This run uses the ASAP7 PDK with modified .lib files. The gates' delay, capacitance and power values were changed, so the results differ from those of the original ASAP7. The other PDK files (.lef, .gds, wire RC) are unchanged.

--- config.mk ---
export PLATFORM = asap7
export DESIGN_NAME = mul_pipe_unit
export DESIGN_NICKNAME = d
export VERILOG_FILES = /design/src/rtl/mul_pkg.sv /design/src/rtl/fu_result_fifo.sv /design/src/rtl/mul_pipe_unit.sv
export SDC_FILE = /design/constraint.sdc
export NUM_CORES = 2
export LEC_CHECK = 0
export BC_NLDM_LIB_FILES = /design/modified/asap7sc7p5t_AO_RVT_FF_nldm_211120.lib /design/modified/asap7sc7p5t_INVBUF_RVT_FF_nldm_220122.lib /design/modified/asap7sc7p5t_OA_RVT_FF_nldm_211120.lib /design/modified/asap7sc7p5t_SIMPLE_RVT_FF_nldm_211120.lib /design/modified/asap7sc7p5t_SEQ_RVT_FF_nldm_220123.lib
export BUFFER_PORTS_ARGS = -buffer_cell BUFx4_ASAP7_75t_R
export CORE_ASPECT_RATIO = 0.5
export CORE_UTILIZATION = 55
export CORNER = BC
export CTS_BUF_LIST = BUFx4_ASAP7_75t_R
export CTS_CLUSTER_DIAMETER = 25
export CTS_CLUSTER_SIZE = 12
export DETAILED_ROUTE_END_ITERATION = 12
export PLACE_DENSITY = 0.74
export SLEW_MARGIN = 20
export SYNTH_ARGS = -nofsm -noshare
export SYNTH_HDL_FRONTEND = slang
export SYNTH_SLANG_ARGS = --single-unit
--- constraint.sdc ---
# times in ps, capacitances in fF
create_clock -name clk_in -period 1516 [get_ports clk_in]
set_clock_uncertainty 15 [all_clocks]
set_input_delay 75.8 -clock clk_in [delete_from_list [all_inputs] [get_ports clk_in]]
set_output_delay 75.8 -clock clk_in [all_outputs]
set_load 2 [all_outputs]
--- src/rtl/mul_pkg.sv ---
// Shared definitions for the multiply functional unit and its result path.
// Op encodings follow the low bits of funct3 for the RV32M multiply group.
package mul_pkg;

    typedef enum logic [1:0] {
        MUL_OP_MUL    = 2'd0,
        MUL_OP_MULH   = 2'd1,
        MUL_OP_MULHSU = 2'd2,
        MUL_OP_MULHU  = 2'd3
    } mul_op_t;

    localparam int unsigned FU_DATA_W   = 32;
    localparam int unsigned FU_ROB_IX_W = 3;

    // Result record common to all functional units feeding the CDB.
    typedef struct packed {
        logic [FU_DATA_W-1:0]   data;
        logic [FU_ROB_IX_W-1:0] rob_ix;
    } fu_result_t;

    // Returns {rs1_signed, rs2_signed}; MUL uses only the low half, so signedness is moot.
    function automatic logic [1:0] mul_op_signs(input mul_op_t op);
        logic [1:0] signs;
        signs = 2'b00;
        case (op)
            MUL_OP_MULH:   signs = 2'b11;
            MUL_OP_MULHSU: signs = 2'b10;
            default:       signs = 2'b00;
        endcase
        return signs;
    endfunction

endpackage

--- src/rtl/fu_result_fifo.sv ---
// Synchronous in-order result FIFO with a combinational head and a clear input.
// Overflow is prevented upstream by credit accounting, so push is never refused.
module fu_result_fifo #(
    parameter int unsigned DATA_W = 35,
    parameter int unsigned DEPTH  = 4
) (
    input  logic              clk_in,
    input  logic              clear_in,
    input  logic              push_in,
    input  logic [DATA_W-1:0] push_data_in,
    input  logic              pop_in,
    output logic              valid_out,
    output logic [DATA_W-1:0] head_out
);

    localparam int unsigned PTR_W = (DEPTH > 1) ? $clog2(DEPTH) : 1;
    localparam int unsigned CNT_W = $clog2(DEPTH + 1);
    localparam logic [PTR_W-1:0] LAST_PTR = PTR_W'(DEPTH - 1);

    logic [DATA_W-1:0] mem_q [DEPTH];
    logic [PTR_W-1:0]  wr_ptr_q, wr_ptr_d, rd_ptr_q, rd_ptr_d;
    logic [CNT_W-1:0]  count_q, count_d;
    logic              do_pop;

    function automatic logic [PTR_W-1:0] ptr_inc(input logic [PTR_W-1:0] p);
        return (p == LAST_PTR) ? '0 : p + PTR_W'(1);
    endfunction

    assign valid_out = (count_q != '0);
    assign head_out  = mem_q[rd_ptr_q];
    assign do_pop    = pop_in && valid_out;

    always_comb begin
        wr_ptr_d = wr_ptr_q;
        rd_ptr_d = rd_ptr_q;
        count_d  = count_q;
        if (push_in) wr_ptr_d = ptr_inc(wr_ptr_q);
        if (do_pop)  rd_ptr_d = ptr_inc(rd_ptr_q);
        if (push_in && !do_pop)      count_d = count_q + CNT_W'(1);
        else if (!push_in && do_pop) count_d = count_q - CNT_W'(1);
    end

    always_ff @(posedge clk_in) begin
        if (clear_in) begin
            wr_ptr_q <= '0;
            rd_ptr_q <= '0;
            count_q  <= '0;
        end else begin
            wr_ptr_q <= wr_ptr_d;
            rd_ptr_q <= rd_ptr_d;
            count_q  <= count_d;
        end
    end

    always_ff @(posedge clk_in) begin
        if (push_in) mem_q[wr_ptr_q] <= push_data_in;
    end

endmodule

--- src/rtl/mul_pipe_unit.sv ---
// Fully pipelined RV32M multiply unit: product formed in stage 0, delayed to a
// fixed latency, then parked in an in-order queue whose space is reserved at issue.
module mul_pipe_unit #(
    parameter int unsigned WIDTH     = 32,
    parameter int unsigned LATENCY   = 6,
    parameter int unsigned ROB_IX_W  = 3,
    parameter int unsigned OUT_DEPTH = 4
) (
    input  logic                clk_in,
    input  logic                rst_n_in,
    input  logic                flush_in,
    input  logic                valid_in,
    input  logic [1:0]          op_in,
    input  logic [WIDTH-1:0]    rval1_in,
    input  logic [WIDTH-1:0]    rval2_in,
    input  logic [ROB_IX_W-1:0] rob_ix_in,
    output logic                ready_out,
    output logic                valid_out,
    output logic [WIDTH-1:0]    data_out,
    output logic [ROB_IX_W-1:0] rob_ix_out,
    input  logic                read_in
);
    import mul_pkg::*;

    localparam int unsigned OCC_W = $clog2(OUT_DEPTH + 1);
    localparam logic [OCC_W-1:0] OCC_MAX = OCC_W'(OUT_DEPTH);

    typedef struct packed {
        logic [WIDTH-1:0]    data;
        logic [ROB_IX_W-1:0] rob_ix;
    } stage_t;

    mul_op_t                   op;
    logic [1:0]                signs;
    logic signed [WIDTH:0]     a_ext, b_ext;
    logic signed [2*WIDTH+1:0] a_wide, b_wide, product;
    logic [WIDTH-1:0]          result;
    logic                      unused_product;

    logic                      accept, pop, clear;
    logic [LATENCY-1:0]        pipe_valid_q, pipe_valid_d;
    stage_t                    pipe_q [LATENCY];
    logic [OCC_W-1:0]          occ_q, occ_d;
    stage_t                    head;

    assign op     = mul_op_t'(op_in);
    assign signs  = mul_op_signs(op);
    assign a_ext  = {signs[1] & rval1_in[WIDTH-1], rval1_in};
    assign b_ext  = {signs[0] & rval2_in[WIDTH-1], rval2_in};
    assign a_wide = {{(WIDTH+1){a_ext[WIDTH]}}, a_ext};
    assign b_wide = {{(WIDTH+1){b_ext[WIDTH]}}, b_ext};
    assign product = a_wide * b_wide;
    assign result  = (op == MUL_OP_MUL) ? product[WIDTH-1:0] : product[2*WIDTH-1:WIDTH];
    assign unused_product = ^product[2*WIDTH+1:2*WIDTH];

    // ready/valid depend only on registered state; flush/reset win over both handshakes.
    assign clear     = !rst_n_in || flush_in;
    assign ready_out = (occ_q < OCC_MAX);
    assign accept    = valid_in && ready_out && !flush_in;
    assign pop       = read_in && valid_out && !flush_in;

    always_comb begin
        pipe_valid_d    = '0;
        pipe_valid_d[0] = accept;
        for (int i = 1; i < int'(LATENCY); i++) pipe_valid_d[i] = pipe_valid_q[i-1];
        occ_d = occ_q;
        if (accept && !pop)      occ_d = occ_q + OCC_W'(1);
        else if (!accept && pop) occ_d = occ_q - OCC_W'(1);
    end

    always_ff @(posedge clk_in) begin
        if (clear) begin
            pipe_valid_q <= '0;
            occ_q        <= '0;
        end else begin
            pipe_valid_q <= pipe_valid_d;
            occ_q        <= occ_d;
        end
    end

    always_ff @(posedge clk_in) begin
        pipe_q[0] <= '{data: result, rob_ix: rob_ix_in};
        for (int i = 1; i < int'(LATENCY); i++) pipe_q[i] <= pipe_q[i-1];
    end

    fu_result_fifo #(
        .DATA_W (WIDTH + ROB_IX_W),
        .DEPTH  (OUT_DEPTH)
    ) u_result_fifo (
        .clk_in       (clk_in),
        .clear_in     (clear),
        .push_in      (pipe_valid_q[LATENCY-1]),
        .push_data_in (pipe_q[LATENCY-1]),
        .pop_in       (pop),
        .valid_out    (valid_out),
        .head_out     (head)
    );

    assign data_out   = valid_out ? head.data : '0;
    assign rob_ix_out = valid_out ? head.rob_ix : '0;

endmodule

--- asap7_excerpts/config.mk ---
# Some lines of asap7/config.mk
# The design's config.mk overrides what is set with ?=.
export DONT_USE_CELLS          = *x1p*_ASAP7* *xp*_ASAP7*
export DONT_USE_CELLS          += SDF* ICG*
export IO_PLACER_H             ?= M4
export IO_PLACER_V             ?= M5
export MIN_ROUTING_LAYER       ?= M2
export MIN_CLK_ROUTING_LAYER   ?= M4
export MAX_ROUTING_LAYER       ?= M7
--- asap7_excerpts/tech.lef ---
# Some lines of asap7/lef/asap7_tech_1x_201209.lef
LAYER M1
  TYPE ROUTING ;
  DIRECTION VERTICAL ;
  PITCH 0.036 ;
  WIDTH 0.018 ;
END M1
LAYER M2
  TYPE ROUTING ;
  DIRECTION HORIZONTAL ;
  WIDTH 0.018 ;
  PITCH 0.045 0.036 ;
END M2
LAYER M3
  TYPE ROUTING ;
  DIRECTION VERTICAL ;
  PITCH 0.036 ;
  WIDTH 0.018 ;
END M3
LAYER M4
  TYPE ROUTING ;
  DIRECTION HORIZONTAL ;
  PITCH 0.048 ;
  WIDTH 0.024 ;
END M4
LAYER M5
  TYPE ROUTING ;
  DIRECTION VERTICAL ;
  PITCH 0.048 ;
  WIDTH 0.024 ;
END M5
LAYER M6
  TYPE ROUTING ;
  DIRECTION HORIZONTAL ;
  PITCH 0.064 ;
  WIDTH 0.032 ;
END M6
LAYER M7
  TYPE ROUTING ;
  DIRECTION VERTICAL ;
  PITCH 0.064 ;
  WIDTH 0.032 ;
  TYPE ROUTING ;
  DIRECTION VERTICAL ;
END M7
# Some lines of asap7/lef/asap7sc7p5t_28_R_1x_220121a.lef
SITE asap7sc7p5t
  CLASS CORE ;
  SIZE 0.054 BY 0.270 ;
END asap7sc7p5t
--- asap7_excerpts/setRC.tcl ---
# Some lines of asap7/setRC.tcl
# Resistance in kohm and capacitance in fF, per um of wire. Final timing uses extracted values instead.
set_layer_rc -layer M2 -resistance 4.62311E-02 -capacitance 1.84542E-01
set_layer_rc -layer M3 -resistance 3.63251E-02 -capacitance 1.53955E-01
set_layer_rc -layer M4 -resistance 2.03083E-02 -capacitance 1.89434E-01
set_layer_rc -layer M5 -resistance 1.93005E-02 -capacitance 1.71593E-01
set_layer_rc -layer M6 -resistance 1.18619E-02 -capacitance 1.76146E-01
set_layer_rc -layer M7 -resistance 1.25311E-02 -capacitance 1.47030E-01
set_wire_rc -signal -resistance 3.23151E-02 -capacitance 1.73323E-01
set_wire_rc -clock -resistance 5.13971E-02 -capacitance 1.44549E-01
--- asap7_excerpts/modified/cells.lib ---
/* Modified .lib (not the original ASAP7 values) */
/* Excerpt of the modified library that the flow read. It holds, for a selection of cell families,
   the type with the most instances after synthesis. It also covers part of the worst setup path
   after layout. Some of that path's arcs have their delay table, with only the index points near
   the path's slews and loads. Where several tables fit an arc's edges, the slowest sets its delay;
   tables that set no delay on this path are left out. The other tables are samples, cut to their
   first index points. All files have the units and conditions of the first. Everything else is left
   out. */
/* /design/modified/asap7sc7p5t_AO_RVT_FF_nldm_211120.lib (modified) */
library (asap7sc7p5t_AO_RVT_FF_nldm_211120) {
  delay_model : table_lookup;
  capacitive_load_unit (1,ff);
  leakage_power_unit : "1pW";
  time_unit : "1ps";
  voltage_unit : "1V";
  nom_voltage : 0.77;
  lu_table_template (delay_template_7x7_x1) {
    variable_1 : input_net_transition;
    variable_2 : total_output_net_capacitance;
  }
  cell (AO21x1_ASAP7_75t_R) {
    area : 0.08748;
    leakage_power () {
      value : 48.3889;
    }
    pin (Y) {
      direction : output;
      function : "(A1 * A2) + (B)";
      max_capacitance : 46.08;
      timing () {
        related_pin : "A2";
        timing_sense : positive_unate;
        timing_type : combinational;
        cell_rise (delay_template_7x7_x1) {
          index_1 ("20, 40");
          index_2 ("0.72, 1.44");
          values ( \
            "14.1895, 16.2568", \
            "16.592, 18.6475" \
          );
        }
      }
    }
    pin (A1) {
      direction : input;
      capacitance : 0.713009;
      rise_capacitance : 0.713009;
      fall_capacitance : 0.703337;
    }
    pin (A2) {
      direction : input;
      capacitance : 0.729299;
      rise_capacitance : 0.729299;
      fall_capacitance : 0.729101;
    }
    pin (B) {
      direction : input;
      capacitance : 0.729632;
      rise_capacitance : 0.720841;
      fall_capacitance : 0.729632;
    }
  }
}
/* /design/modified/asap7sc7p5t_INVBUF_RVT_FF_nldm_220122.lib (modified) */
library (asap7sc7p5t_INVBUF_RVT_FF_nldm_211120) {
  lu_table_template (delay_template_7x7_x1) {
    variable_1 : input_net_transition;
    variable_2 : total_output_net_capacitance;
  }
  cell (BUFx2_ASAP7_75t_R) {
    area : 0.0729;
    leakage_power () {
      value : 66.1037;
    }
    pin (Y) {
      direction : output;
      function : "A";
      max_capacitance : 92.16;
    }
    pin (A) {
      direction : input;
      capacitance : 0.675139;
      rise_capacitance : 0.675139;
      fall_capacitance : 0.674746;
    }
  }
  cell (BUFx4_ASAP7_75t_R) {
    area : 0.10206;
    pin (Y) {
      direction : output;
      function : "A";
      max_capacitance : 184.32;
      timing () {
        related_pin : "A";
        timing_sense : positive_unate;
        timing_type : combinational;
        cell_fall (delay_template_7x7_x1) {
          index_1 ("5, 10");
          index_2 ("11.52, 23.04, 46.08");
          values ( \
            "27.3174, 35.1648, 49.7706", \
            "28.9794, 36.8392, 51.4448" \
          );
        }
      }
    }
    pin (A) {
      direction : input;
      capacitance : 0.6809;
      rise_capacitance : 0.6809;
      fall_capacitance : 0.680342;
    }
  }
  cell (INVx1_ASAP7_75t_R) {
    area : 0.04374;
    leakage_power () {
      value : 23.1575;
    }
    pin (Y) {
      direction : output;
      function : "!A";
      max_capacitance : 46.08;
      timing () {
        related_pin : "A";
        timing_sense : negative_unate;
        timing_type : combinational;
        cell_rise (delay_template_7x7_x1) {
          index_1 ("20, 40, 80");
          index_2 ("0.72, 1.44, 2.88, 5.76");
          values ( \
            "6.25416, 8.31931, 11.5735, 17.0481", \
            "8.33947, 11.0781, 15.4373, 22.0382", \
            "11.2089, 14.9689, 20.7799, 29.6664" \
          );
        }
      }
    }
    pin (A) {
      direction : input;
      capacitance : 0.711065;
      rise_capacitance : 0.711025;
      fall_capacitance : 0.711065;
    }
  }
}
/* /design/modified/asap7sc7p5t_OA_RVT_FF_nldm_211120.lib (modified) */
library (asap7sc7p5t_OA_RVT_FF_nldm_211120) {
  lu_table_template (delay_template_7x7_x1) {
    variable_1 : input_net_transition;
    variable_2 : total_output_net_capacitance;
  }
  cell (OA21x2_ASAP7_75t_R) {
    area : 0.10206;
    leakage_power () {
      value : 150.359;
    }
    pin (Y) {
      direction : output;
      function : "(A1 * B) + (A2 * B)";
      max_capacitance : 92.16;
      timing () {
        related_pin : "A1";
        timing_sense : positive_unate;
        timing_type : combinational;
        cell_rise (delay_template_7x7_x1) {
          index_1 ("5, 10");
          index_2 ("1.44, 2.88");
          values ( \
            "15.9379, 18.5166", \
            "17.4271, 20.0065" \
          );
        }
      }
    }
    pin (A1) {
      direction : input;
      capacitance : 0.544154;
      rise_capacitance : 0.536906;
      fall_capacitance : 0.544154;
    }
    pin (A2) {
      direction : input;
      capacitance : 0.570671;
      rise_capacitance : 0.570671;
      fall_capacitance : 0.57061;
    }
    pin (B) {
      direction : input;
      capacitance : 0.559962;
      rise_capacitance : 0.559962;
      fall_capacitance : 0.553742;
    }
  }
}
/* /design/modified/asap7sc7p5t_SIMPLE_RVT_FF_nldm_211120.lib (modified) */
library (asap7sc7p5t_SIMPLE_RVT_FF_nldm_250407) {
  lu_table_template (delay_template_7x7) {
    variable_1 : input_net_transition;
    variable_2 : total_output_net_capacitance;
  }
  power_lut_template (power_template_7x7) {
    variable_1 : input_transition_time;
    variable_2 : total_output_net_capacitance;
  }
  cell (AND2x2_ASAP7_75t_R) {
    area : 0.08748;
    cell_leakage_power : 74.0255;
    leakage_power () {
      value : 74.0255;
    }
    pin (Y) {
      direction : output;
      function : "(A * B)";
      max_capacitance : 92.16;
      timing () {
        related_pin : "A";
        timing_sense : positive_unate;
        timing_type : combinational;
        cell_rise (delay_template_7x7) {
          index_1 ("5, 10");
          index_2 ("1.44, 2.88");
          values ( \
            "10.1153, 11.8473", \
            "10.7904, 12.5208" \
          );
        }
      }
      internal_power () {
        related_pin : "B";
        rise_power (power_template_7x7) {
          index_1 ("5, 10");
          index_2 ("1.44, 2.88, 5.76");
          values ( \
            "0.427331, 0.441601, 0.455336", \
            "0.420869, 0.433343, 0.448467" \
          );
        }
      }
    }
    pin (A) {
      direction : input;
      capacitance : 0.480698;
      rise_capacitance : 0.480698;
      fall_capacitance : 0.471101;
    }
    pin (B) {
      direction : input;
      capacitance : 0.490459;
      rise_capacitance : 0.489718;
      fall_capacitance : 0.490459;
    }
  }
  cell (FAx1_ASAP7_75t_R) {
    area : 0.20412;
    cell_leakage_power : 174.516;
    leakage_power () {
      value : 174.516;
    }
    pin (CON) {
      direction : output;
      function : "(!A * !B) + (!A * !CI) + (!B * !CI)";
      max_capacitance : 46.08;
      internal_power () {
        related_pin : "CI";
        rise_power (power_template_7x7) {
          index_1 ("5, 10");
          index_2 ("0.72, 1.44");
          values ( \
            "0.400295, 0.403052", \
            "0.394404, 0.398727" \
          );
        }
      }
    }
    pin (SN) {
      direction : output;
      function : "(A * B * !CI) + (A * !B * CI) + (!A * B * CI) + (!A * !B * !CI)";
      max_capacitance : 46.08;
      timing () {
        related_pin : "A";
        timing_sense : positive_unate;
        timing_type : combinational;
        when : "(!B * CI)";
        cell_rise (delay_template_7x7) {
          index_1 ("5, 10, 20");
          index_2 ("1.44, 2.88");
          values ( \
            "32.0207, 48.2156", \
            "33.0271, 49.2495", \
            "34.7296, 51.0843" \
          );
        }
      }
    }
    pin (A) {
      direction : input;
      capacitance : 1.98198;
      rise_capacitance : 1.98198;
      fall_capacitance : 1.98016;
    }
    pin (B) {
      direction : input;
      capacitance : 2.17472;
      rise_capacitance : 2.17155;
      fall_capacitance : 2.17472;
    }
    pin (CI) {
      direction : input;
      capacitance : 1.60175;
      rise_capacitance : 1.59957;
      fall_capacitance : 1.60175;
    }
  }
  cell (NAND2x1_ASAP7_75t_R) {
    area : 0.08748;
    cell_leakage_power : 53.3066;
    leakage_power () {
      value : 53.3066;
    }
    pin (Y) {
      direction : output;
      function : "(!A) + (!B)";
      max_capacitance : 46.08;
      timing () {
        related_pin : "A";
        timing_sense : negative_unate;
        timing_type : combinational;
        cell_rise (delay_template_7x7) {
          index_1 ("80, 160");
          index_2 ("5.76, 11.52, 23.04");
          values ( \
            "47.1621, 65.9232, 97.9412", \
            "64.2878, 89.1044, 127.251" \
          );
        }
      }
    }
    pin (A) {
      direction : input;
      capacitance : 1.32715;
      rise_capacitance : 1.32715;
      fall_capacitance : 1.28573;
    }
    pin (B) {
      direction : input;
      capacitance : 1.32908;
      rise_capacitance : 1.3271;
      fall_capacitance : 1.32908;
    }
  }
  cell (NOR2x1_ASAP7_75t_R) {
    area : 0.08748;
    cell_leakage_power : 29.3587;
    leakage_power () {
      value : 29.3587;
    }
    pin (Y) {
      direction : output;
      function : "(!A * !B)";
      max_capacitance : 46.08;
      timing () {
        related_pin : "A";
        timing_sense : negative_unate;
        timing_type : combinational;
        cell_rise (delay_template_7x7) {
          index_1 ("5, 10, 20");
          index_2 ("0.72, 1.44");
          values ( \
            "6.58985, 8.42458", \
            "7.77353, 9.66682", \
            "9.29849, 11.5558" \
          );
        }
      }
    }
    pin (A) {
      direction : input;
      capacitance : 1.35091;
      rise_capacitance : 1.30541;
      fall_capacitance : 1.35091;
    }
    pin (B) {
      direction : input;
      capacitance : 1.3692;
      rise_capacitance : 1.3692;
      fall_capacitance : 1.36677;
    }
  }
  cell (OR2x2_ASAP7_75t_R) {
    area : 0.08748;
    cell_leakage_power : 79.0313;
    leakage_power () {
      value : 79.0313;
    }
    pin (Y) {
      direction : output;
      function : "(A) + (B)";
      max_capacitance : 92.16;
      timing () {
        related_pin : "A";
        timing_sense : positive_unate;
        timing_type : combinational;
        cell_rise (delay_template_7x7) {
          index_1 ("5, 10, 20");
          index_2 ("1.44, 2.88, 5.76");
          values ( \
            "18.426, 21.4643, 26.8205", \
            "20.4393, 23.4697, 28.8359", \
            "24.2338, 27.2642, 32.6161" \
          );
        }
      }
    }
    pin (A) {
      direction : input;
      capacitance : 0.551154;
      rise_capacitance : 0.539051;
      fall_capacitance : 0.551154;
    }
    pin (B) {
      direction : input;
      capacitance : 0.54916;
      rise_capacitance : 0.54916;
      fall_capacitance : 0.548612;
    }
  }
  cell (XNOR2x2_ASAP7_75t_R) {
    area : 0.16038;
    cell_leakage_power : 182.151;
    leakage_power () {
      value : 182.151;
    }
    pin (Y) {
      direction : output;
      function : "(A * B) + (!A * !B)";
      max_capacitance : 92.16;
      timing () {
        related_pin : "B";
        timing_sense : negative_unate;
        timing_type : combinational;
        when : "!A";
        cell_fall (delay_template_7x7) {
          index_1 ("5, 10");
          index_2 ("1.44, 2.88");
          values ( \
            "30.9456, 34.2149", \
            "32.4577, 35.7206" \
          );
        }
      }
    }
    pin (A) {
      direction : input;
      capacitance : 0.909082;
      rise_capacitance : 0.903697;
      fall_capacitance : 0.909082;
    }
    pin (B) {
      direction : input;
      capacitance : 0.852046;
      rise_capacitance : 0.852046;
      fall_capacitance : 0.771302;
    }
  }
}
/* /design/modified/asap7sc7p5t_SEQ_RVT_FF_nldm_220123.lib (modified) */
library (asap7sc7p5t_SEQ_RVT_FF_nldm_220123) {
  lu_table_template (delay_template_7x7) {
    variable_1 : input_net_transition;
    variable_2 : total_output_net_capacitance;
  }
  power_lut_template (passive_power_template_7x1) {
    variable_1 : input_transition_time;
  }
  cell (DFFHQNx1_ASAP7_75t_R) {
    area : 0.2916;
    leakage_power () {
      value : 116.037;
    }
    pin (QN) {
      direction : output;
      function : "IQN";
      max_capacitance : 46.08;
      timing () {
        related_pin : "CLK";
        timing_sense : non_unate;
        timing_type : rising_edge;
        cell_rise (delay_template_7x7) {
          index_1 ("5, 10, 20");
          index_2 ("0.72, 1.44");
          values ( \
            "29.0292, 31.8941", \
            "30.3819, 33.2126", \
            "32.5869, 35.4535" \
          );
        }
      }
    }
    pin (CLK) {
      direction : input;
      capacitance : 0.52201;
      rise_capacitance : 0.517449;
      fall_capacitance : 0.52201;
      internal_power () {
        when : "(!D * !QN)";
        fall_power (passive_power_template_7x1) {
          index_1 ("5, 10, 20");
          values ( \
            "0.445262, 0.441668, 0.438469" \
          );
        }
      }
    }
    pin (D) {
      direction : input;
      capacitance : 0.62135;
      rise_capacitance : 0.62135;
      fall_capacitance : 0.619256;
    }
    ff (IQN,IQNN) {
      clocked_on : "CLK";
      next_state : "!D";
    }
  }
}
Results with the modified .lib:
# Word-level counts from Yosys, hierarchy flattened

Memories as Yosys holds them, arrays and structs flattened. A register that Yosys moved wholly into a read port is not among the register bits.
Cells that the tools add are included.

Register bits: 16
Memory bits (writable): 350
Bits of input ports: 74
Output and inout port bits: 37
Logic and storage cells: 55
Memories kept: 2

$add $sub $neg: 6
Multipliers: 1
Magnitude comparators: 1
Eq/ne operators: 4
Mux-type cells: 14
Bitwise operators: 2
Reduce and logical (&&, ||, !) cells: 20

Memories:

| name                | words | bits a word | read ports | clocked after Yosys merged registers in | wr ports | line                 | RTL |
|---|---|---|---|---|---|---|---|
| pipe_q              | 6     | 35          | 6          | 0                                       | 6        | mul_pipe_unit.sv:42  | `stage_t pipe_q [LATENCY];` |
| u_result_fifo.mem_q | 4     | 35          | 1          | 1                                       | 1        | fu_result_fifo.sv:20 | `logic [DATA_W-1:0] mem_q [DEPTH];` |

Operators by type and width:

| cell                | count |
|---|---|
| $mul 33x33->64      | 1 |
| $mux 32             | 2 |
| $mux 3              | 5 |
| $logic_and 1x1->1   | 9 |
| $mux 2              | 4 |
| $add 3x1->3 const B | 2 |
| $eq 2x2->1 const B  | 3 |
| $logic_not 1->1     | 6 |
| $sub 3x1->3 const B | 2 |
| $add 2x1->2 const B | 2 |
| $pmux 2 s2          | 1 |
| $reduce_bool 2->1   | 2 |
| $lt 3x3->1 const B  | 1 |
| $reduce_bool 3->1   | 1 |
| $and 1x1->1         | 2 |
| $eq 2x1->1 const B  | 1 |
| $logic_not 2->1     | 1 |
| $mux 1              | 2 |
| $logic_or 1x1->1    | 1 |

# Longest topological paths before layout

Depth after elaboration: 7
Depth in mapped cells: 32
Gate-level depth less buffers: 30

# By module

Synthesis repeated with hierarchy kept, for this count alone.

Cell total of the unflattened synthesis: 6789
Area, all modules: 736.552 um^2

Modules (own cells, without submodules):

| module         | instances | cells each | area an instance (um^2) | seq. area each (um^2) |
|---|---|---|---|---|
| mul_pipe_unit  | 1         | 6018       | 637.788                 | 63.860 |
| fu_result_fifo | 1         | 771        | 98.765                  | 43.448 |

# Worst setup path before layout

OpenSTA, ideal clock, no wires.

Path kind: input to register
Start: in op_in[1]
End: mem pipe_q[0][34] (netlist bit)
Library setup time: 12.9 ps
Arrival: 800.8 ps
Data required time: 1488.1 ps
Setup slack: 687.3 ps
Stages: 28
Buffers on the path: 3
Cell sequence: XOR2x2 BUFx3 BUFx2 BUFx2 AND3x1 FAx1 XNOR2x2 XNOR2x2 INVx1 AND2x2 AO21x1 XOR2x2 INVx1 FAx1 INVx1 FAx1 INVx1 FAx1 FAx1 XNOR2x2 XNOR2x2 XNOR2x2 XNOR2x2 XNOR2x1 XNOR2x1 XNOR2x1 XNOR2x1 AO21x2

RTL lines:

| element     | line                | RTL |
|---|---|---|
| from (decl) | mul_pipe_unit.sv:13 | `input logic [1:0] op_in,` |
| to (decl)   | mul_pipe_unit.sv:42 |  |

# Cells and area after synthesis, for the excerpt's cell types

Cells by type:

| library cell                  | count | area (um^2) |
|---|---|---|
| INVx1                         | 2121  | 92.773 |
| AND2x2                        | 1103  | 96.490 |
| FAx1                          | 1028  | 209.835 |
| DFFHQNx1                      | 368   | 107.309 |
| BUFx2                         | 333   | 24.276 |
| NAND2x1                       | 303   | 26.506 |
| XNOR2x2                       | 222   | 35.604 |
| OA21x2                        | 173   | 17.656 |
| AO21x1                        | 115   | 10.060 |
| NOR2x1                        | 114   | 9.973 |
| OR2x2                         | 64    | 5.599 |
| types not in the excerpt (34) | 733   | 92.539 |
| total                         | 6677  | 728.621 |

# Worst setup path after layout, arc by arc

Extracted parasitics: loads include the wires, and delays are computed at the effective capacitance, not at the whole load.

Path kind: input to register
Arrival at the input port: 75.8 ps

Arc by arc:

| library cell | arc    | transitions | input wire delay (ps) | slew at the input (ps) | load capacitance (fF) | cell delay (ps) | output arrival (ps) |
|---|---|---|---|---|---|---|---|
| BUFx4        | A->Y   | fall->fall  | 0.1                   | 0.3                    | 45.19                 | 32.0            | 107.8 |
| NAND2x1      | A->Y   | fall->rise  | 21.7                  | 98.9                   | 22.06                 | 97.0            | 226.6 |
| INVx1        | A->Y   | rise->fall  | 14.4                  | 170.3                  | 34.56                 | 88.7            | 329.7 |
| NAND2x1      | B->Y   | fall->rise  | 23.5                  | 168.2                  | 0.84                  | 28.9            | 382.1 |
| AO21x1       | A2->Y  | rise->rise  | 0.1                   | 31.7                   | 0.98                  | 16.3            | 398.5 |
| XNOR2x2      | B->Y   | rise->fall  | 0.1                   | 8.7                    | 2.04                  | 33.4            | 431.9 |
| FAx1         | A->SN  | fall->fall  | 0.1                   | 12.9                   | 0.82                  | 28.0            | 460.1 |
| INVx1        | A->Y   | fall->rise  | 0.0                   | 21.5                   | 2.02                  | 9.8             | 470.0 |
| FAx1         | A->SN  | rise->rise  | 0.1                   | 12.7                   | 2.31                  | 43.1            | 513.2 |
| FAx1         | B->SN  | rise->fall  | 0.2                   | 57.8                   | 2.26                  | 56.1            | 569.5 |
| FAx1         | B->SN  | fall->fall  | 0.2                   | 46.8                   | 2.32                  | 54.1            | 623.7 |
| FAx1         | B->SN  | fall->fall  | 0.2                   | 46.9                   | 2.41                  | 54.9            | 678.8 |
| FAx1         | B->SN  | fall->rise  | 0.3                   | 48.5                   | 0.78                  | 32.6            | 711.7 |
| INVx1        | A->Y   | rise->fall  | 0.0                   | 27.3                   | 2.01                  | 9.4             | 721.1 |
| FAx1         | A->CON | fall->rise  | 0.1                   | 12.0                   | 0.94                  | 15.9            | 737.1 |
| XNOR2x2      | A->Y   | rise->fall  | 0.1                   | 27.9                   | 0.83                  | 35.8            | 773.0 |
| XNOR2x2      | B->Y   | fall->rise  | 0.1                   | 9.1                    | 0.96                  | 26.1            | 799.1 |
| XNOR2x2      | B->Y   | rise->fall  | 0.1                   | 9.3                    | 0.85                  | 30.9            | 830.1 |
| XNOR2x2      | B->Y   | fall->rise  | 0.1                   | 8.8                    | 1.40                  | 26.9            | 857.0 |
| XNOR2x1      | A->Y   | rise->rise  | 0.1                   | 11.0                   | 1.41                  | 21.8            | 878.8 |
| XNOR2x1      | A->Y   | rise->rise  | 0.1                   | 20.5                   | 1.48                  | 25.1            | 904.0 |
| XNOR2x1      | B->Y   | rise->rise  | 0.1                   | 21.5                   | 1.45                  | 23.4            | 927.5 |
| XNOR2x1      | A->Y   | rise->rise  | 0.1                   | 20.3                   | 0.86                  | 23.5            | 951.1 |
| AO21x2       | A2->Y  | rise->rise  | 0.1                   | 17.9                   | 0.67                  | 15.4            | 966.5 |

Arrival: 966.6 ps
Data required time: 1572.5 ps
Setup slack: 606.0 ps

Results with the modified .lib:
==> impl_results.md <==
- Synth top area share: 28.8%
- Fillers: 6990
- Initial drt markers: 1251
- Hold crit path type: reg -> reg
- Sequential share of the synthesized area: 14.7%
- Final setup viols: 0
- Initial core utilization: 55.3%
- Storage cell area: 107 sq um
- Via count: 47019
- Antenna cells: 0
- Worst slew pin tran: 242 ps
- Unrepaired setup endpoints after global routing: false
- HPWL Detailed: 11.5 mm
- Clk sinks: 368
- Worst path most repeated cell: FAx1
- Async SR Flop Fraction: 0%
- Slowest-stage cell, CP: NAND2x1
- Reg2Reg Setup Slack: 1222 ps
- Syn_area_per_cell: 0.109 sq um
- GRT Residual Overflow: 0
- Setup_tns: 0 ps
- Clock-pin slew on the worst setup and hold paths: 18 ps
- Commonest cells post-synth: INVx1, AND2x2, FAx1
- Tmin final: 910 ps
- YS warnings: 1
- M4 WL post-DR: 2.55 mm
- Share of layout cells above drive strength 1: 32.3%
- Endpoints failing hold: 0
- Post-CTS resize count: 0
- Total wire length: 14.8 mm
- Drc violations: 0
- M2 WL: 5.09 mm
- Worst-path fanout max: 65
- Die area: 1480 sq um
- Later-pin clock latency in the skew report: 83 ps
- Critical path data required time: 1573 ps
- Std-Cell Rows: 95
- Top_reg_cell synth: DFFHQNx1
- TritonCTS clock tree: done
- CTS buffer count: 36
- Maxcap violations: 0
- Post-layout net count: 7601
- Drt pass-1 iters: 6
- Yosys reg bits: 368
- Max-slew violations: 0
- Count leader, synth: INVx1
- Cells after Synth: 6677
- Cell Area, Synth: 729 sq um
- Fmax: 1100 MHz
- Synth Net Count: 7779
- Worst endpoint data arrival time: 967 ps
- CTS root buffer: BUFx4
- Synthesis-to-finish area growth: 0.0840%
- Area of the multi-input gates: 503 sq um
- Global-route wire length before repair: 23.5 mm
- Largest stage delay on the critical path: 97 ps
- Netlist cell types: 45
- H-Tree Depth: 2
- CP cell instances: BUFx4 > NAND2x1 > INVx1 > NAND2x1 > AO21x1 > XNOR2x2 > FAx1 > INVx1 > FAx1 > FAx1 > FAx1 > FAx1 > FAx1 > INVx1 > FAx1 > XNOR2x2 > XNOR2x2 > XNOR2x2 > XNOR2x2 > XNOR2x1 > XNOR2x1 > XNOR2x1 > XNOR2x1 > AO21x2
- Outcome: finished clean
- # port buffers: 110
- DR WL/cell: 2.17 um
- Die span in x: 53.5 um
- Core box area: 1320 sq um
- Gr usage total: 12.4%
- Clock tree buffer depth: 3
- Vias in the first global route: 44589
- Synth area leader: FAx1
- # IOs: 111
- Die H: 27.7 um
- Gpl congestion: 0.609
- Synth top area cells: FAx1, DFFHQNx1, AND2x2
- Relative slew slack: 24.4%
- ANT nets after route: 0
- Setup crit start kind: primary input
- Via density per instance: 6.92
- Final worst-path cycle share: 60.0%
- M3 WL post-DR: 6.90 mm
- Worst Setup End Kind: flop
- Largest net degree at the start of global routing: 89
- Kind of critical path: in -> reg
==> cell families after synthesis <==
kind of cell	Yosys count	share of synthesized area, %
AND/OR/NAND/NOR	1746	21.1
XOR/XNOR	382	8.44
buffers and inverters	2463	16.2
flip-flops	368	14.7
AO/OA/AOI/OAI	606	9.18
adder cells (fa/ha/maj)	1112	30.3
==> registers in the layout (all words and copies together) (netlist names), named ones only <==
name	count
pipe_q	210
u_result_fifo.mem_q	140
pipe_valid_q	6
occ_q	3
u_result_fifo.count_q	3
u_result_fifo.rd_ptr_q	2
u_result_fifo.wr_ptr_q	2
==> per-layer routing <==
metal,up-vias,track usage (%),share of wire [%]
M7,-,0,0
M6,0,0.0538,0.13
M5,10,1.17,1.4
M4,202,3.99,17
M3,3776,24.0,47
M2,26752,31.4,34
M1,16279,-,-
==> through the flow <==
step / instance area, sq um / hold slack, ps / util, % / worst slack [ps] / cells
after global placement: 724 / 8.32 / 54.9 / 560 / 6740
after global routing: 729 / 0.288 / 55.3 / 591 / 6797
after floorplan: 729 / 8.21 / - / 687 / 6677
after detailed placement: 724 / 8.37 / 54.9 / 553 / 6740
after CTS: 729 / 2.03 / 55.3 / 644 / 6797
final: 729 / 2.68 / 55.3 / 606 / 6797
==> final timing paths <==
kind | start | endpoint | cells after the start
worst max-delay path | rval2_in[31] | pipe_q[0][34] | 24
worst min-delay path | pipe_q[1][17] | pipe_q[2][17] | 1
worst max register to register | u_result_fifo.count_q[0] | occ_q[1] | 8
worst min register to register | pipe_q[1][17] | pipe_q[2][17] | 1
==> critical path, delay by kind of cell <==
family | cells | cell delay (ps)
buffers and inverters | 4 | 140
xor gates and xnor gates | 9 | 247
and+or+nand+nor | 2 | 126
adders and majority gates | 7 | 285
AOI/OAI and AO/OA | 2 | 32
==> layout by cell type, fill, tap and decap left out, types with 3 or more instances in the layout <==
cell type,instances
MAJx2,84
BUFx3,8
NOR2x1,114
NAND2x1,303
XOR2x1,4
XNOR2x1,12
XNOR2x2,222
AND2x2,1103
OAI21x1,35
OR4x1,3
AO22x1,9
AO21x1,115
OA21x2,173
XOR2x2,144
OAI22x1,6
NOR3x1,3
FAx1,1028
BUFx2,8
AOI22x1,3
OR2x2,64
OA211x2,115
INVx1,2121
NAND2x2,3
OR3x2,4
AO32x1,32
AO211x2,3
AND3x1,76
AND4x1,24
OR5x1,3
OR3x1,39
BUFx4,155
AOI21x1,93
OA31x2,3
OA22x2,5
NAND3x1,4
DFFHQNx1,367
AOI211x1,3
AO221x1,4
AO31x2,3
==> cell type report <==
class	count	area share, %
sequential	368	14.7
clock inverter	4	0.0400
multi-input combinational	3846	69.0
timing repair buffer	126	1.72
clock buffer	45	0.630
inverter	2121	12.7
tap	287	1.15
==> timing repair <==
action,4_1_cts,5_1_grt
setup buffers,0,0
hold endpoints to repair,4,0
hold buffers,8,0
Power is left out: the tool's default activity adds up to more than one toggle a clock period on the data nets, which glitch-free logic cannot reach.
